### config.mk
export PLATFORM = ihp-sg13g2
export DESIGN_NAME = channel_scan_sequencer_flat
export DESIGN_NICKNAME = d
export VERILOG_FILES = /design/src/rtl/scan_pkg.sv /design/src/rtl/channel_scan_sequencer_if.sv /design/src/rtl/scan_dwell_counter.sv /design/src/rtl/channel_scan_sequencer.sv /design/src/flat_wrapper.sv
export SDC_FILE = /design/constraint.sdc
export NUM_CORES = 1
export LEC_CHECK = 0
export ABC_AREA = 1
export ABC_CLOCK_PERIOD_IN_PS = 3750
export BUFFER_PORTS_ARGS = -buffer_cell sg13g2_buf_2
export CELL_PAD_IN_SITES_DETAIL_PLACEMENT = 0
export CELL_PAD_IN_SITES_GLOBAL_PLACEMENT = 1
export CORE_MARGIN = 18
export CORE_UTILIZATION = 35
export DETAILED_ROUTE_END_ITERATION = 16
export GPL_ROUTABILITY_DRIVEN = 0
export PLACE_DENSITY = 0.68
export SLEW_MARGIN = 20
export SYNTH_ARGS = -nofsm -noshare
export SYNTH_HDL_FRONTEND = slang
export SYNTH_SLANG_ARGS = --single-unit
### constraint.sdc
create_clock -name i_clk -period 3.75 [get_ports i_clk]
set_clock_uncertainty 0.2 [all_clocks]
set_input_delay 0 -clock i_clk [delete_from_list [all_inputs] [get_ports i_clk]]
set_output_delay 0 -clock i_clk [all_outputs]
set_load 0.02 [all_outputs]
### src/rtl/scan_pkg.sv
// -----------------------------------------------------------------------------
// scan_pkg
// Shared definitions for the channel scan sequencer: FSM state encoding,
// select width / channel count constants and the select bit-reversal helper
// that maps a channel index onto the decoder's input bit order.
// No ports (package).
// -----------------------------------------------------------------------------
package scan_pkg;

  localparam int SEL_W = 4;
  localparam int N_CH  = 2 ** SEL_W;

  typedef enum logic [1:0] {
    IDLE  = 2'd0,
    SEEK  = 2'd1,
    DWELL = 2'd2,
    DONE  = 2'd3
  } state_t;

  // The decoder expects the channel MSB on sel[0], so the index is mirrored.
  function automatic logic [SEL_W-1:0] bitrev(input logic [SEL_W-1:0] i_v);
    logic [SEL_W-1:0] w_rev;
    for (int i = 0; i < SEL_W; i++) begin
      w_rev[i] = i_v[SEL_W-1-i];
    end
    return w_rev;
  endfunction

endpackage

### src/rtl/channel_scan_sequencer_if.sv
// -----------------------------------------------------------------------------
// channel_scan_sequencer_if
// Control/select bundle between a sweep controller plus decoder consumer
// (master side) and the channel scan sequencer (slave side).
//   start, stop, cont, mask, dwell, sel_ready : master -> sequencer
//   sel, sel_valid, ch_done, sweep_done, busy : sequencer -> master
// -----------------------------------------------------------------------------
interface channel_scan_sequencer_if #(
  parameter int SEL_W   = scan_pkg::SEL_W,
  parameter int DWELL_W = 8
);

  logic                  start;
  logic                  stop;
  logic                  cont;
  logic [2**SEL_W-1:0]   mask;
  logic [DWELL_W-1:0]    dwell;
  logic                  sel_ready;
  logic [SEL_W-1:0]      sel;
  logic                  sel_valid;
  logic                  ch_done;
  logic                  sweep_done;
  logic                  busy;

  modport master (
    output start, stop, cont, mask, dwell, sel_ready,
    input  sel, sel_valid, ch_done, sweep_done, busy
  );

  modport slave (
    input  start, stop, cont, mask, dwell, sel_ready,
    output sel, sel_valid, ch_done, sweep_done, busy
  );

endinterface

### src/rtl/scan_dwell_counter.sv
// -----------------------------------------------------------------------------
// scan_dwell_counter
// Load/decrement down-counter that measures how long a channel has been held.
// The count saturates at zero; o_expired is high whenever the count is zero.
//   i_clk      : clock, rising edge
//   i_rst      : synchronous reset, active-high (count -> 0)
//   i_load     : load i_load_val (has priority over i_dec)
//   i_load_val : value to load
//   i_dec      : decrement by one if not already zero
//   o_expired  : count == 0
// -----------------------------------------------------------------------------
module scan_dwell_counter #(
  parameter int W = 8
) (
  input  logic         i_clk,
  input  logic         i_rst,
  input  logic         i_load,
  input  logic [W-1:0] i_load_val,
  input  logic         i_dec,
  output logic         o_expired
);

  localparam logic [W-1:0] CNT_ZERO = {W{1'b0}};
  localparam logic [W-1:0] CNT_ONE  = {{(W-1){1'b0}}, 1'b1};

  logic [W-1:0] r_cnt;

  // Dwell count register: load, saturating decrement, or hold
  always_ff @(posedge i_clk) begin
    if (i_rst) begin
      r_cnt <= CNT_ZERO;
    end else if (i_load) begin
      r_cnt <= i_load_val;
    end else if (i_dec && (r_cnt != CNT_ZERO)) begin
      r_cnt <= r_cnt - CNT_ONE;
    end else begin
      r_cnt <= r_cnt;
    end
  end

  assign o_expired = (r_cnt == CNT_ZERO);

endmodule

### src/rtl/channel_scan_sequencer.sv
// -----------------------------------------------------------------------------
// channel_scan_sequencer
// Drives the 4-to-16 channel decoder: walks channels 0..15, skipping those
// disabled in the latched mask, holds each enabled channel for the latched
// dwell time and leaves it only once the consumer is ready. Optionally
// restarts the sweep after each pass.
//   i_clk : clock, rising edge
//   i_rst : synchronous reset, active-high
//   bus   : slave side of channel_scan_sequencer_if
//           (start/stop/cont/mask/dwell/sel_ready in,
//            sel/sel_valid/ch_done/sweep_done/busy out)
// All outputs are registered except ch_done, which is combinational from
// registers and sel_ready.
// -----------------------------------------------------------------------------
module channel_scan_sequencer #(
  parameter int SEL_W   = scan_pkg::SEL_W,
  parameter int DWELL_W = 8
) (
  input  logic                    i_clk,
  input  logic                    i_rst,
  channel_scan_sequencer_if.slave bus
);

  import scan_pkg::*;

  localparam int                 NCH       = 2 ** SEL_W;
  localparam logic [SEL_W-1:0]   CH_ZERO   = {SEL_W{1'b0}};
  localparam logic [SEL_W-1:0]   CH_ONE    = {{(SEL_W-1){1'b0}}, 1'b1};
  localparam logic [SEL_W-1:0]   CH_LAST   = {SEL_W{1'b1}};
  localparam logic [DWELL_W-1:0] DW_ZERO   = {DWELL_W{1'b0}};
  localparam logic [DWELL_W-1:0] DW_ONE    = {{(DWELL_W-1){1'b0}}, 1'b1};
  localparam logic [NCH-1:0]     MASK_ZERO = {NCH{1'b0}};

  state_t             r_state;
  state_t             w_state_nxt;
  logic [SEL_W-1:0]   r_ch;
  logic [SEL_W-1:0]   w_ch_nxt;
  logic [NCH-1:0]     r_mask;
  logic [DWELL_W-1:0] r_dwell;
  logic               r_cont;
  logic               w_latch;
  logic               w_cnt_load;
  logic               w_cnt_dec;
  logic               w_cnt_expired;
  logic [DWELL_W-1:0] w_cnt_load_val;
  logic [SEL_W-1:0]   r_sel;
  logic [SEL_W-1:0]   w_sel_nxt;
  logic               r_sel_valid;
  logic               w_sel_valid_nxt;
  logic               r_sweep_done;
  logic               w_sweep_done_nxt;
  logic               r_busy;
  logic               w_busy_nxt;

  // A dwell of 0 behaves like 1, so the counter is loaded with max(dwell,1)-1.
  assign w_cnt_load_val = (r_dwell == DW_ZERO) ? DW_ZERO : (r_dwell - DW_ONE);
  assign w_cnt_dec      = (r_state == DWELL);

  scan_dwell_counter #(
    .W (DWELL_W)
  ) u_dwell_cnt (
    .i_clk      (i_clk),
    .i_rst      (i_rst),
    .i_load     (w_cnt_load),
    .i_load_val (w_cnt_load_val),
    .i_dec      (w_cnt_dec),
    .o_expired  (w_cnt_expired)
  );

  // Sweep configuration: captured only when a sweep is accepted from IDLE
  always_ff @(posedge i_clk) begin
    if (i_rst) begin
      r_mask  <= MASK_ZERO;
      r_dwell <= DW_ZERO;
      r_cont  <= 1'b0;
    end else if (w_latch) begin
      r_mask  <= bus.mask;
      r_dwell <= bus.dwell;
      r_cont  <= bus.cont;
    end else begin
      r_mask  <= r_mask;
      r_dwell <= r_dwell;
      r_cont  <= r_cont;
    end
  end

  // State and channel index registers
  always_ff @(posedge i_clk) begin
    if (i_rst) begin
      r_state <= IDLE;
      r_ch    <= CH_ZERO;
    end else begin
      r_state <= w_state_nxt;
      r_ch    <= w_ch_nxt;
    end
  end

  // Next-state, channel advance and counter load decode; stop overrides all
  always_comb begin
    w_state_nxt = r_state;
    w_ch_nxt    = r_ch;
    w_latch     = 1'b0;
    w_cnt_load  = 1'b0;
    if (bus.stop) begin
      w_state_nxt = IDLE;
    end else begin
      case (r_state)
        IDLE: begin
          if (bus.start) begin
            w_latch     = 1'b1;
            w_ch_nxt    = CH_ZERO;
            w_state_nxt = (bus.mask != MASK_ZERO) ? SEEK : DONE;
          end else begin
            w_state_nxt = IDLE;
          end
        end
        SEEK: begin
          if (r_mask[r_ch]) begin
            w_state_nxt = DWELL;
            w_cnt_load  = 1'b1;
          end else if (r_ch == CH_LAST) begin
            w_state_nxt = DONE;
          end else begin
            w_ch_nxt    = r_ch + CH_ONE;
            w_state_nxt = SEEK;
          end
        end
        DWELL: begin
          if (w_cnt_expired && bus.sel_ready) begin
            if (r_ch == CH_LAST) begin
              w_state_nxt = DONE;
            end else begin
              w_ch_nxt    = r_ch + CH_ONE;
              w_state_nxt = SEEK;
            end
          end else begin
            w_state_nxt = DWELL;
          end
        end
        DONE: begin
          if (r_cont) begin
            w_ch_nxt    = CH_ZERO;
            w_state_nxt = SEEK;
          end else begin
            w_state_nxt = IDLE;
          end
        end
        default: begin
          w_state_nxt = IDLE;
        end
      endcase
    end
  end

  // Output decode from the next state, so the registered outputs line up with the state
  always_comb begin
    w_sel_valid_nxt  = (w_state_nxt == DWELL);
    w_sweep_done_nxt = (w_state_nxt == DONE);
    w_busy_nxt       = (w_state_nxt != IDLE);
    if (w_state_nxt == DWELL) begin
      w_sel_nxt = bitrev(w_ch_nxt);
    end else begin
      w_sel_nxt = r_sel;
    end
  end

  // Output registers
  always_ff @(posedge i_clk) begin
    if (i_rst) begin
      r_sel        <= CH_ZERO;
      r_sel_valid  <= 1'b0;
      r_sweep_done <= 1'b0;
      r_busy       <= 1'b0;
    end else begin
      r_sel        <= w_sel_nxt;
      r_sel_valid  <= w_sel_valid_nxt;
      r_sweep_done <= w_sweep_done_nxt;
      r_busy       <= w_busy_nxt;
    end
  end

  assign bus.sel        = r_sel;
  assign bus.sel_valid  = r_sel_valid;
  assign bus.sweep_done = r_sweep_done;
  assign bus.busy       = r_busy;
  assign bus.ch_done    = r_sel_valid & w_cnt_expired & bus.sel_ready;

endmodule

### src/flat_wrapper.sv
// flat-port wrapper written by rule: the top's interface ports become plain ports
module channel_scan_sequencer_flat import scan_pkg::*;
#(
  parameter int SEL_W   = scan_pkg::SEL_W,
  parameter int DWELL_W = 8
)
  (i_clk, i_rst, bus_start, bus_stop, bus_cont, bus_mask, bus_dwell, bus_sel_ready, bus_sel, bus_sel_valid, bus_ch_done, bus_sweep_done, bus_busy);
  channel_scan_sequencer_if #(.SEL_W(SEL_W), .DWELL_W(DWELL_W)) bus_i ();
  input  logic i_clk;
  input  logic i_rst;
  input wire logic [$bits(bus_i.start)-1:0] bus_start;
  input wire logic [$bits(bus_i.stop)-1:0] bus_stop;
  input wire logic [$bits(bus_i.cont)-1:0] bus_cont;
  input wire logic [$bits(bus_i.mask)-1:0] bus_mask;
  input wire logic [$bits(bus_i.dwell)-1:0] bus_dwell;
  input wire logic [$bits(bus_i.sel_ready)-1:0] bus_sel_ready;
  output wire logic [$bits(bus_i.sel)-1:0] bus_sel;
  output wire logic [$bits(bus_i.sel_valid)-1:0] bus_sel_valid;
  output wire logic [$bits(bus_i.ch_done)-1:0] bus_ch_done;
  output wire logic [$bits(bus_i.sweep_done)-1:0] bus_sweep_done;
  output wire logic [$bits(bus_i.busy)-1:0] bus_busy;
  assign bus_i.start = bus_start;
  assign bus_i.stop = bus_stop;
  assign bus_i.cont = bus_cont;
  assign bus_i.mask = bus_mask;
  assign bus_i.dwell = bus_dwell;
  assign bus_i.sel_ready = bus_sel_ready;
  assign bus_sel = bus_i.sel;
  assign bus_sel_valid = bus_i.sel_valid;
  assign bus_ch_done = bus_i.ch_done;
  assign bus_sweep_done = bus_i.sweep_done;
  assign bus_busy = bus_i.busy;
  channel_scan_sequencer #(.SEL_W(SEL_W), .DWELL_W(DWELL_W)) u_core (.i_clk(i_clk), .i_rst(i_rst), .bus(bus_i));
endmodule
[Yosys cells after proc, flatten, opt, wreduce, memory -nomap -nowiden]
Index checks and enable logic that the tools add are counted.
Cells by class
  add/sub/neg operators: 3
  $lt $le $gt $ge: 1
  equal/unequal tests: 6
  multiplexer cells: 26
  bitwise logic cells: 2
  reduce and logical (&&, ||, !) cells: 9
Operators by type and width (number)
  2-to-1 mux 4 bit: 6
  2-to-1 mux 8 bit: 3
  zero test 8 bit: 2
  case mux 4 bit (4 select lines): 1
  nonzero test 16 bit: 1
  subtractor 8 x 1 -> 8 bit (second input constant): 2
  2-to-1 mux 2 bit: 6
  == test 2 bit (second input constant): 4
  2-to-1 mux 1 bit: 8
  case mux 2 bit (4 select lines): 1
  nonzero test 8 bit: 1
  less-than comparator 4 x 5 -> 1 bit (second input constant): 1
  adder 4 x 1 -> 4 bit (second input constant): 1
  binary-select mux 1 bit (select 4 bit): 1
  == test 4 bit (second input constant): 1
  nonzero test 2 bit: 2
  bitwise AND 1 bit: 2
  == test 2 x 1 -> 1 bit (second input constant): 1
  logical AND 1 bit: 2
  zero test 2 bit: 1
Storage, ports and cells
  flip-flop bits (word level): 46
  input bits: 30
  output and inout bits: 8

[Depth between registers and ports, before layout]
Gate-level depths: netlist (run 1).
  word-level depth: 6
  gate-level depth with buffers: 14

[Cells and area by module]
From an unflattened synthesis (run 1), not the netlist that was laid out.
Unflattened totals
  cell total of the unflattened synthesis: 350
  area, all modules: 4744.7 µm²
By module, submodules not included
  channel_scan_sequencer: instances 1, cells each 274, area each 3799.4 µm², sequential area each 1861.6 µm²
  scan_dwell_counter: instances 1, cells each 76, area each 945.3 µm², sequential area each 391.9 µm²

[Worst setup path after synthesis (run 1)]
OpenSTA, ideal clock, no wires.
  path type: reg2reg
  start point: register u_core.u_dwell_cnt.r_cnt[0]
  end point: register u_core.u_dwell_cnt.r_cnt[6]
  setup time: 0.123 ns
  arrival time: 1.237 ns
  required time: 3.427 ns
  path slack: 2.191 ns
  cell stages (with the launch flop): 10
  path buffers: 0
  period minus slack after synthesis: 1.559 ns
  cells stage by stage: dfrbpq_1 -> nor3_2 -> nand3_1 -> nor2_2 -> nand2_2 -> o21ai_1 -> nand2_2 -> o21ai_1 -> nand2_1 -> a21oi_1
On the way
  cells in the longest elaborated chain, start to end: 3
Ends and longest elaborated chain
  start: declaration: RTL line scan_dwell_counter.sv:26  | logic [W-1:0] r_cnt;
  start signal: assignment: RTL line scan_dwell_counter.sv:33  | r_cnt <= i_load_val;
  start signal: assignment: RTL line scan_dwell_counter.sv:35  | r_cnt <= r_cnt - CNT_ONE;
  start signal: assignment: RTL line scan_dwell_counter.sv:37  | r_cnt <= r_cnt;
  subtractor 8 x 1 -> 8 bit / nonzero test 8 bit (equally long branches): RTL line scan_dwell_counter.sv:35, scan_dwell_counter.sv:34
  2-to-1 mux 8 bit / logical AND 1 bit (equally long branches): RTL line scan_dwell_counter.sv:34  | end else if (i_dec && (r_cnt != CNT_ZERO)) begin
  2-to-1 mux 8 bit / nonzero test 2 bit (equally long branches)
Several ways; a longest one is shown, not always the timed one. The select of a mux whose other input is x is not followed.
A chain may end at the register's enable or synchronous reset.

[Worst setup path after layout (run 1)]
  start point: input port bus_mask[4]
  end point: register u_core.r_sweep_done (netlist: u_core.bus.sweep_done)
On the way
  cells in the longest elaborated chain, start to end: 6
Ends and longest elaborated chain
  start: declaration: RTL line flat_wrapper.sv:14  | input wire logic [$bits(bus_i.mask)-1:0] bus_mask;
  nonzero test 16 bit: RTL line channel_scan_sequencer.sv:112  | w_state_nxt = (bus.mask != MASK_ZERO) ? SEEK : DONE;
  2-to-1 mux 2 bit: RTL line channel_scan_sequencer.sv:112
  2-to-1 mux 2 bit: RTL line channel_scan_sequencer.sv:109  | if (bus.start) begin
  case mux 2 bit (4 select lines): RTL line channel_scan_sequencer.sv:107  | case (r_state)
  2-to-1 mux 2 bit: RTL line channel_scan_sequencer.sv:104  | if (bus.stop) begin
  == test 2 bit: RTL line channel_scan_sequencer.sv:158  | w_sweep_done_nxt = (w_state_nxt == DONE);
  end signal: assignment: RTL line channel_scan_sequencer.sv:177  | r_sweep_done <= w_sweep_done_nxt;
  end: declaration: RTL line channel_scan_sequencer.sv:50  | logic r_sweep_done;
No other way between the ends.

==> out/results.tsv, run 1 <==
stage	metric	value	unit
cts	Post-CTS Setup Bufs	0	
sta	Fin Hold WS	0.0955	ns
logic_synthesis	cell accounting for the most synthesized area	dfrbpq_1	
logic_synthesis	Commonest cells post-synth	inv_1 (48), nand2_1 (47), a21oi_1 (46), dfrbpq_1 (46), o21ai_1 (43)	
pwr	Peak supply drop	1.92	mV
route	DR vias	2428	
pwr	Power Density	167	nW/um^2
hold_path	worst hold path class	reg2reg	
logic_synthesis	post-synthesis sequential area ratio	48.9	%
logic_synthesis	top post-synthesis cells by area	dfrbpq_1 (49%), a21oi_1 (9.1%), o21ai_1 (8.5%)	
logic_synthesis	top-area cell type share of the netlist area	48.9	%
cts	Sink Count	46	
worst_setup_path	CP arrival	2.01	ns
route	vias per cell	5.24	
floorplan	io pins	38	
cts	clk root buf	buf_4	
route	1st-iter DRT viols	186	
floorplan	CORE AREA	13000	um^2
finish	fill cell count	821	
cts	clk buf depth	2	
sta	Period minus WS final	2.12	ns
cts	CTS resizes	0	
placed_design	dpl ws	1.92	ns
global_routing	GRT overflow	0	
route	Remaining DRCs	0	
run	max cap viols	0	
logic_synthesis	Ys Warns	1	
finish	Multi-input gate area	1950	um^2
cts	clock-pin slew on the worst setup and hold paths	0.04	ns
sta	post-route setup slack	1.63	ns
logic_synthesis	most frequent cell after synthesis	inv_1	
route	Final ANT Viol Nets	0	
logic_synthesis	Avg Inst Size Synth	13.9	um^2
sta	Slew Limit Fails	0	
floorplan	Die Span X	151	um
logic_synthesis	synthesized area	4600	um^2
global_routing	global-route wire length before repair	14500	um
floorplan	Die Area	22700	um^2
sta	final hold vios	0	
finish	Layout area overhead	29.6	%
status	status	completed	
finish	share of layout cells above drive strength 1	11.2	%
route	routed wl Metal3	3890	um
logic_synthesis	cell count after synthesis	332	
logic_synthesis	Netlist cell types	27	
sta	Final Setup Violations	0	
sta	max-fanout violation count	0	
floorplan	Die Y-Extent	151	um
pwr	Power Total	0.000998	W
route	drt pass-1 iters	4	
finish	Antenna Cells	0	
placed_design	IO Port Bufs	37	
sta	worst-margin pin slew	0.304	ns
floorplan	Initial Util	35.5	%
route	Metal2 Wirelength	4930	um
route	Post-Route WL	9080	um
hold_path	hold depth	2	
logic_synthesis	main flop type after synthesis	dfrbpq_1	
finish	area occupied by registers	2250	um^2
cts	worst skew pair latency	0.23	ns
route	Metal4 routed WL	247	um
route	WL/cell	19.6	um
pwr	Pleak	459	nW
worst_setup_path	Reg2Reg Depth	12	
sta	RSZ-0062 raised after global routing	false	
global_routing	vias in the first global route	2429	
worst_setup_path	CP endpoint kind	flip-flop	
finish	Final nets	493	
worst_setup_path	Setup Crit Path Kind	in2reg	
global_routing	initial antenna violation count	0	
cts	TritonCTS Buffers	9	
global_routing	largest net degree at the start of global routing	9	
cts	H-tree levels	3	
sta	Setup TNS Final	0	ns
global_routing	Tot GR Track Use	5.75	%
placed_design	Placed Instances	418	
floorplan	row count	30	
worst_setup_path	Critical Path RT	3.64	ns
sta	relative slew slack	87.9	%
sta	Max Clk Rate	0.472	GHz
logic_synthesis	Yosys reg bits	46	
floorplan	num tapcells	0	
worst_setup_path	Critical Path Start Type	input pin	
cts	TritonCTS clock tree	built	
sta	fin crit share	56.5	%
worst_setup_path	largest fanout on the critical path	2	
placed_design	Detail Placement HPWL	7130	um
finish	Non-Filler Instances	463	
-- through the flow --
stage          utilization [%]  area (um^2)
2_1_floorplan                -         4930
3_3_place_gp              40.7         5270
3_5_place_dp              40.7         5270
4_1_cts                   46.1         5970
5_1_grt                   46.1         5970
6_report                  46.1         5970
-- final cells by class --
cell class / instances / area share, %
tie: 46 / 5.59
timing repair buffer: 88 / 17.0
clock inverter: 2 / 0.182
clock buffer: 9 / 2.19
multi-input combinational: 222 / 32.7
sequential: 46 / 37.8
inverter: 50 / 4.62
-- routing by layer --
metal	share of wire (%)	track usage, %	vias up
Metal1	-	-	1338
Metal2	54	14.9	1047
Metal3	43	8.76	43
Metal4	2.7	0	0
Metal5	0	0	-
-- cell usage in the layout (no fill, tap or decap), drive strengths merged --
cell,count
buf,63
inv,52
nand2,49
a21oi,46
dfrbpq,46
tiehi,46
o21ai,43
dlygate4sd3,34
nor2,34
nand3,20
nor4,5
xnor2,5
nor2b,3
a22oi,3
nor3,3
nand4,2
and3,2
and2,2
a21o,2
nand3b,2
nand2b,1
-- critical path, cell delays in order --
cell and delay (ns):
dlygate4sd3_1 0.36, buf_2 0.08, nor4_1 0.13, dlygate4sd3_1 0.40, and2_1 0.09, dlygate4sd3_1 0.38
a21oi_1 0.08, dlygate4sd3_1 0.40, nor3_1 0.09
-- cells by family (layout without fill, tap and decap cells) --
logic type / count (synthesis) / after routing / share of synthesized area, %
other cells: 1 / 46 / 0.158
compound gates: 94 / 94 / 18.8
buf+inv: 63 / 149 / 8.59
flops: 46 / 46 / 48.9
xor+xnor: 5 / 5 / 1.58
simple gates: 123 / 123 / 21.9
-- report_power, final --
| group | internal (W) | total (W) | switching [W] |
|---|---|---|---|
| Combinational | 0.0000463 | 0.000102 | 0.0000562 |
| Clock | 0.0000899 | 0.000200 | 0.000110 |
| Sequential | 0.000688 | 0.000695 | 0.00000733 |
-- final timing paths --
check / from / slack [ns] / end
hold / removal: u_core.r_mask[6] / 0.1 / u_core.r_mask[6]
setup / recovery: bus_mask[4] / 1.63 / u_core.bus.sweep_done
setup reg to reg: u_core.u_dwell_cnt.r_cnt[0] / 1.69 / u_core.bus.sel[2]
hold reg to reg: u_core.r_mask[6] / 0.1 / u_core.r_mask[6]
-- repair_timing --
item                                    4_1_cts  5_1_grt
endpoints found under the setup margin        0        0
hold buffers                                 34        0
hold endpoints to repair                     42        0
-- flip-flops by register name, indices dropped and copies added, names as in the netlist --
name                      flops
u_core.bus.sel                4
u_core.r_state                2
u_core.bus.busy               1
u_core.bus.sweep_done         1
u_core.r_cont                 1
u_core.r_dwell                8
u_core.u_dwell_cnt.r_cnt      8
u_core.bus.sel_valid          1
u_core.r_mask                16
u_core.r_ch                   4
Power figures use the tool's default switching activity.
==> inputs of run 2 (changes only) <==
ABC_CLOCK_PERIOD_IN_PS = 2000   (was 3750)
clock period = 2 ns   (was 3.75 ns; I/O delays follow)
==> out/results.tsv, run 2 (same netlist as run 1, synthesis figures left out) <==
stage	metric	value	unit	change
status	status	completed		
floorplan	num tapcells	0		unchanged
global_routing	largest net degree at the start of global routing	9		unchanged
finish	Layout area overhead	28.7	%	
finish	share of layout cells above drive strength 1	11.5	%	+0.24 points
sta	RSZ-0062 raised after global routing	false		
sta	relative slew slack	90.2	%	+2.3 points
finish	Antenna Cells	0		unchanged
worst_setup_path	CP arrival	1.68	ns	-0.33 ns
cts	H-tree levels	3		unchanged
route	Post-Route WL	8970	um	-1.2%
finish	leading registers by flop count	u_core.r_mask x16, u_core.r_dwell x8, u_core.u_dwell_cnt.r_cnt x8		
sta	Slew Limit Fails	0		unchanged
route	vias per cell	5.22		-0.49%
global_routing	Tot GR Track Use	5.80	%	+0.058 points
worst_setup_path	Critical Path RT	1.92	ns	-1.72 ns
sta	max-fanout violation count	0		unchanged
worst_setup_path	Setup Crit Path Kind	reg2reg		
global_routing	vias in the first global route	2545		+4.8%
hold_path	worst hold path class	in2reg		
cts	TritonCTS clock tree	built		
sta	final hold vios	0		unchanged
route	routed wl Metal3	3890	um	-0.15%
placed_design	dpl ws	0.178	ns	-1.75 ns
cts	Sink Count	46		unchanged
global_routing	global-route wire length before repair	14800	um	+1.6%
floorplan	Die Span X	151	um	unchanged
route	drt pass-1 iters	4		unchanged
floorplan	Die Y-Extent	151	um	unchanged
route	Metal4 routed WL	172	um	-30%
pwr	Pleak	461	nW	+0.33%
global_routing	GRT overflow	0		unchanged
pwr	Peak supply drop	3.03	mV	+58%
sta	fin crit share	87.8	%	
route	WL/cell	19.4	um	-0.94%
cts	clk buf depth	2		unchanged
sta	worst-margin pin slew	0.246	ns	-0.0583 ns
floorplan	row count	30		unchanged
route	Remaining DRCs	0		unchanged
cts	clock-pin slew on the worst setup and hold paths	0.05	ns	about the same
placed_design	IO Port Bufs	37		unchanged
finish	max reg flops	16		unchanged
sta	Final Setup Violations	0		unchanged
route	DR vias	2411		-0.70%
global_routing	initial antenna violation count	0		unchanged
sta	post-route setup slack	0.243	ns	-1.39 ns
pwr	Power Density	317	nW/um^2	+89%
finish	Final nets	492		-0.20%
placed_design	Detail Placement HPWL	6930	um	-2.8%
floorplan	Initial Util	35.5	%	unchanged
finish	most common cell after layout, fill and taps aside	inv_1		
sta	Max Clk Rate	0.569	GHz	
cts	TritonCTS Buffers	9		unchanged
route	1st-iter DRT viols	113		-39%
floorplan	CORE AREA	13000	um^2	unchanged
sta	Period minus WS final	1.76	ns	
worst_setup_path	largest fanout on the critical path	5		+3
route	Final ANT Viol Nets	0		unchanged
route	highest routed metal layer	Metal4		
cts	clk root buf	buf_4		
worst_setup_path	CP endpoint kind	flip-flop		
sta	Setup TNS Final	0	ns	unchanged
finish	Largest Register	u_core.r_mask		
floorplan	Die Area	22700	um^2	unchanged
worst_setup_path	Critical Path Start Type	flip-flop		
finish	most frequent cells in the layout	inv_1 (50), nand2_1 (47), a21oi_1 (46), dfrbpq_1 (46), tiehi (46)		
floorplan	io pins	38		unchanged
route	Metal2 Wirelength	4910	um	-0.49%
run	max cap viols	0		unchanged
cts	worst skew pair latency	0.23	ns	about the same
-- run 2: what timing repair did --
action	in CTS	in global routing
endpoints found under the hold margin	42	0
setup buffers	0	2
hold buffers	30	0
resized for setup	0	1
setup endpoints to repair	0	4
-- run 2: worst paths after layout --
path | from | depth (start not counted) | slack (ns) | end
worst min register to register | u_core.r_mask[10] | 2 | 0.09 | u_core.r_mask[10]
worst max register to register | u_core.u_dwell_cnt.r_cnt[0] | 10 | 0.24 | u_core.bus.sel[2]
worst min-delay path | i_rst | 3 | 0.08 | u_core.r_state[0]
worst max-delay path | u_core.u_dwell_cnt.r_cnt[0] | 10 | 0.24 | u_core.bus.sel[2]
-- run 2: critical path, stage by stage, from the launching register on --
cell and delay [ns]:
dfrbpq_1 0.23, nor3_2 0.17, nand3_1 0.18, nor2_2 0.13, nand4_1 0.17, nand2_1 0.08, nand3_1 0.21, nand2_1 0.09
nand2_1 0.07, nor2_1 0.07, nor2_1 0.04
-- run 2: where the power goes --
part	switching, W	internal [W]	total [W]
Clock	0.000212	0.000169	0.000382
Sequential	0.0000138	0.00129	0.00130
Combinational	0.000105	0.0000878	0.000193
Total	0.000331	0.00155	0.00188
-- run 2: per-layer routing --
layer   track usage (%)  vias to the layer above
Metal2             14.8                     1027
Metal4                0                        0
Metal5                0                        -
Metal3             9.06                       43
Metal1                -                     1341
-- run 2: cell type report --
class	count	area, um^2
clock buffers	9	131
clock inverters	2	10.9
fillers	822	7030
inverters	50	276
multi-input cells	222	1950
flip-flops and latches	46	2250
tie cells	46	334
repair buffers	87	973
-- run 2: per-stage QoR --
stage | total power, W | hold WS (ns) | utilization [%] | cells | cell area, um^2
after floorplan | 0.00142 | -0.141 | - | 377 | 4930
after global placement | 0.00148 | -0.0461 | 40.7 | 419 | 5280
after detailed placement | 0.00148 | -0.0484 | 40.7 | 419 | 5280
after CTS | 0.00189 | 0.0609 | 45.6 | 460 | 5910
after global routing | 0.00196 | 0.0653 | 45.7 | 462 | 5930
final | 0.00188 | 0.0770 | 45.7 | 462 | 5930
==> inputs of run 3 (changes only) <==
SYNTH_HIERARCHICAL = 1   (was default)
==> out/results.tsv, run 3 <==
stage	metric	value	unit	change
status	status	completed		
finish	most frequent cells in the layout	inv_1 (55), dfrbpq_1 (46), tiehi (46)		
cts	worst skew pair latency	0.23	ns	about the same
placed_design	IO Port Bufs	37		unchanged
route	vias per cell	5.14		-1.6%
global_routing	Tot GR Track Use	5.56	%	-0.25 points
logic_synthesis	Avg Inst Size Synth	13.6	um^2	-2.3%
cts	clock-pin slew on the worst setup and hold paths	0.05	ns	about the same
floorplan	CORE AREA	13200	um^2	+1.7%
global_routing	initial antenna violation count	0		unchanged
finish	max reg flops	16		unchanged
finish	Final nets	517		+5.1%
logic_synthesis	synthesized area	4740	um^2	+3.0%
route	drt pass-1 iters	4		unchanged
sta	Final Setup Violations	0		unchanged
sta	post-route setup slack	0.192	ns	-0.0518 ns
route	Post-Route WL	9090	um	+1.3%
cts	TritonCTS clock tree	built		
logic_synthesis	Commonest cells post-synth	inv_1 (54), dfrbpq_1 (46), a21oi_1 (45)		
sta	Slew Limit Fails	0		unchanged
finish	most common cell after layout, fill and taps aside	inv_1		
placed_design	Detail Placement HPWL	6820	um	-1.5%
run	max cap viols	0		unchanged
route	Metal2 Wirelength	4980	um	+1.4%
pwr	Power Total	0.00188	W	+0.36%
sta	Max Clk Rate	0.553	GHz	-2.9%
route	routed wl Metal3	4010	um	+3.2%
global_routing	largest net degree at the start of global routing	9		unchanged
sta	final hold vios	0		unchanged
logic_synthesis	Ys Warns	5		+4
finish	leading registers by flop count	u_core/r_mask x16, u_core/r_dwell x8, u_core/u_dwell_cnt/r_cnt x8		
logic_synthesis	top-area cell type share of the netlist area	47.5	%	-1.4 points
pwr	Peak supply drop	4.95	mV	+63%
floorplan	Die Span X	152	um	+1.1%
pwr	Power Density	308	nW/um^2	-2.8%
logic_synthesis	Netlist cell types	27		unchanged
worst_setup_path	CP arrival	1.73	ns	+0.05 ns
floorplan	io pins	38		unchanged
cts	Sink Count	46		unchanged
finish	Largest Register	u_core/r_mask		
global_routing	vias in the first global route	2616		+2.8%
sta	max-fanout violation count	0		unchanged
floorplan	num tapcells	0		unchanged
finish	Layout area overhead	29.0	%	
hold_path	worst hold path class	reg2reg		
logic_synthesis	post-synthesis sequential area ratio	47.5	%	-1.4 points
floorplan	Die Area	23200	um^2	+2.3%
worst_setup_path	CP endpoint kind	flip-flop		
finish	Antenna Cells	0		unchanged
route	Remaining DRCs	0		unchanged
global_routing	global-route wire length before repair	15100	um	+2.5%
worst_setup_path	Critical Path RT	1.92	ns	about the same
logic_synthesis	top post-synthesis cells by area	dfrbpq_1 (47%), a21oi_1 (8.6%), o21ai_1 (8.4%)		
sta	Period minus WS final	1.81	ns	+0.0518 ns
worst_setup_path	Setup Crit Path Kind	reg2reg		
logic_synthesis	main flop type after synthesis	dfrbpq_1		
floorplan	row count	30		unchanged
cts	H-tree levels	3		unchanged
cts	clk root buf	buf_4		
logic_synthesis	Yosys reg bits	46		unchanged
cts	TritonCTS Buffers	9		unchanged
global_routing	GRT overflow	0		unchanged
placed_design	dpl ws	0.0633	ns	-0.114 ns
route	Final ANT Viol Nets	0		unchanged
logic_synthesis	cell accounting for the most synthesized area	dfrbpq_1		
route	WL/cell	18.7	um	-3.9%
route	Metal4 routed WL	99	um	-42%
finish	share of layout cells above drive strength 1	12.9	%	+1.5 points
route	1st-iter DRT viols	136		+20%
logic_synthesis	most frequent cell after synthesis	inv_1		
cts	clk buf depth	2		unchanged
route	DR vias	2501		+3.7%
sta	relative slew slack	84.3	%	-5.9 points
floorplan	Initial Util	36.0	%	+0.47 points
sta	fin crit share	90.4	%	+2.6 points
pwr	Pleak	463	nW	+0.58%
floorplan	Die Y-Extent	152	um	+1.1%
worst_setup_path	Critical Path Start Type	flip-flop		
worst_setup_path	largest fanout on the critical path	5		unchanged
logic_synthesis	cell count after synthesis	350		+5.4%
sta	worst-margin pin slew	0.394	ns	+0.148 ns
## run 3: cell count changes in the layout (fill, tap and decap cells not counted), sizes merged, moves of 2 or more
cell,change
nor2b,+3
inv,+6
nand2,-4
nor3,+7
nand4,-2
a22oi,-3
nor2,+6
buf,+8
xnor2,-3
nand2b,+4
nand3,+6
nor4,-3
## run 3: worst max-delay path: stages, from the launching register on
cell	delay, ns
dfrbpq_1	0.21
nor2_2	0.10
nand3_1	0.19
nor3_2	0.15
nand3_1	0.15
inv_2	0.06
a21oi_1	0.09
o21ai_1	0.11
o21ai_1	0.10
nand2_2	0.07
nand2_2	0.07
nand2_2	0.07
nand2b_1	0.06
nand2_1	0.04
nor2_1	0.03
## run 3: worst paths after layout
path,endpoint,cells after the start,from,slack (ns)
min reg2reg,u_core/r_mask[11],2,u_core/r_mask[11],0.09
min,u_core/r_mask[11],2,u_core/r_mask[11],0.09
max,u_core/bus.sel[1],14,u_core/u_dwell_cnt/r_cnt[1],0.19
max reg2reg,u_core/bus.sel[1],14,u_core/u_dwell_cnt/r_cnt[1],0.19
## run 3: per-layer routing
layer	track usage, %	vias to the layer above	share of wire, %
Metal5	0	-	0
Metal2	13.9	1081	55
Metal1	-	1392	-
Metal3	8.92	28	44
Metal4	0	0	1.1
## run 3: report_power, final
part | switching (W) | internal, W
Combinational | 0.000111 | 0.0000943
Sequential | 0.0000138 | 0.00129
Clock | 0.000208 | 0.000169
## run 3: layout make-up
class                           count  area (um^2)
Inverter                           56          310
Multi-Input combinational cell    232         2030
Fill cell                         837         7050
Tie cell                           46          334
Clock inverter                      2         10.9
Clock buffer                        9          131
Sequential cell                    46         2250
Timing Repair Buffer               96         1050
## run 3: kinds of logic after synthesis
kind of cell / synth area share, %
xor gates and xnor gates: 0.918
other: 0.306
buffers and inverters: 9.56
AOI/OAI and AO/OA: 17.6
and+or+nand+nor: 24.1
DFF: 47.5
## run 3: per-stage QoR
stage	setup TNS (ns)	hold slack (ns)	instances	utilization (%)	cell area (um^2)
floorplan	0	-0.147	394	-	5060
global placement	0	-0.0167	438	41.1	5410
detailed placement	0	-0.0246	438	41.1	5410
CTS	0	0.0917	480	46.0	6060
global route	-0.0356	0.0790	487	46.5	6120
finish	0	0.0910	487	46.5	6120
## run 3: timing repair
action	CTS	global route
setup endpoints to repair	0	10
setup buffers	0	7
gates resized for setup	0	3
hold buffers	31	0
hold endpoints to repair	45	0
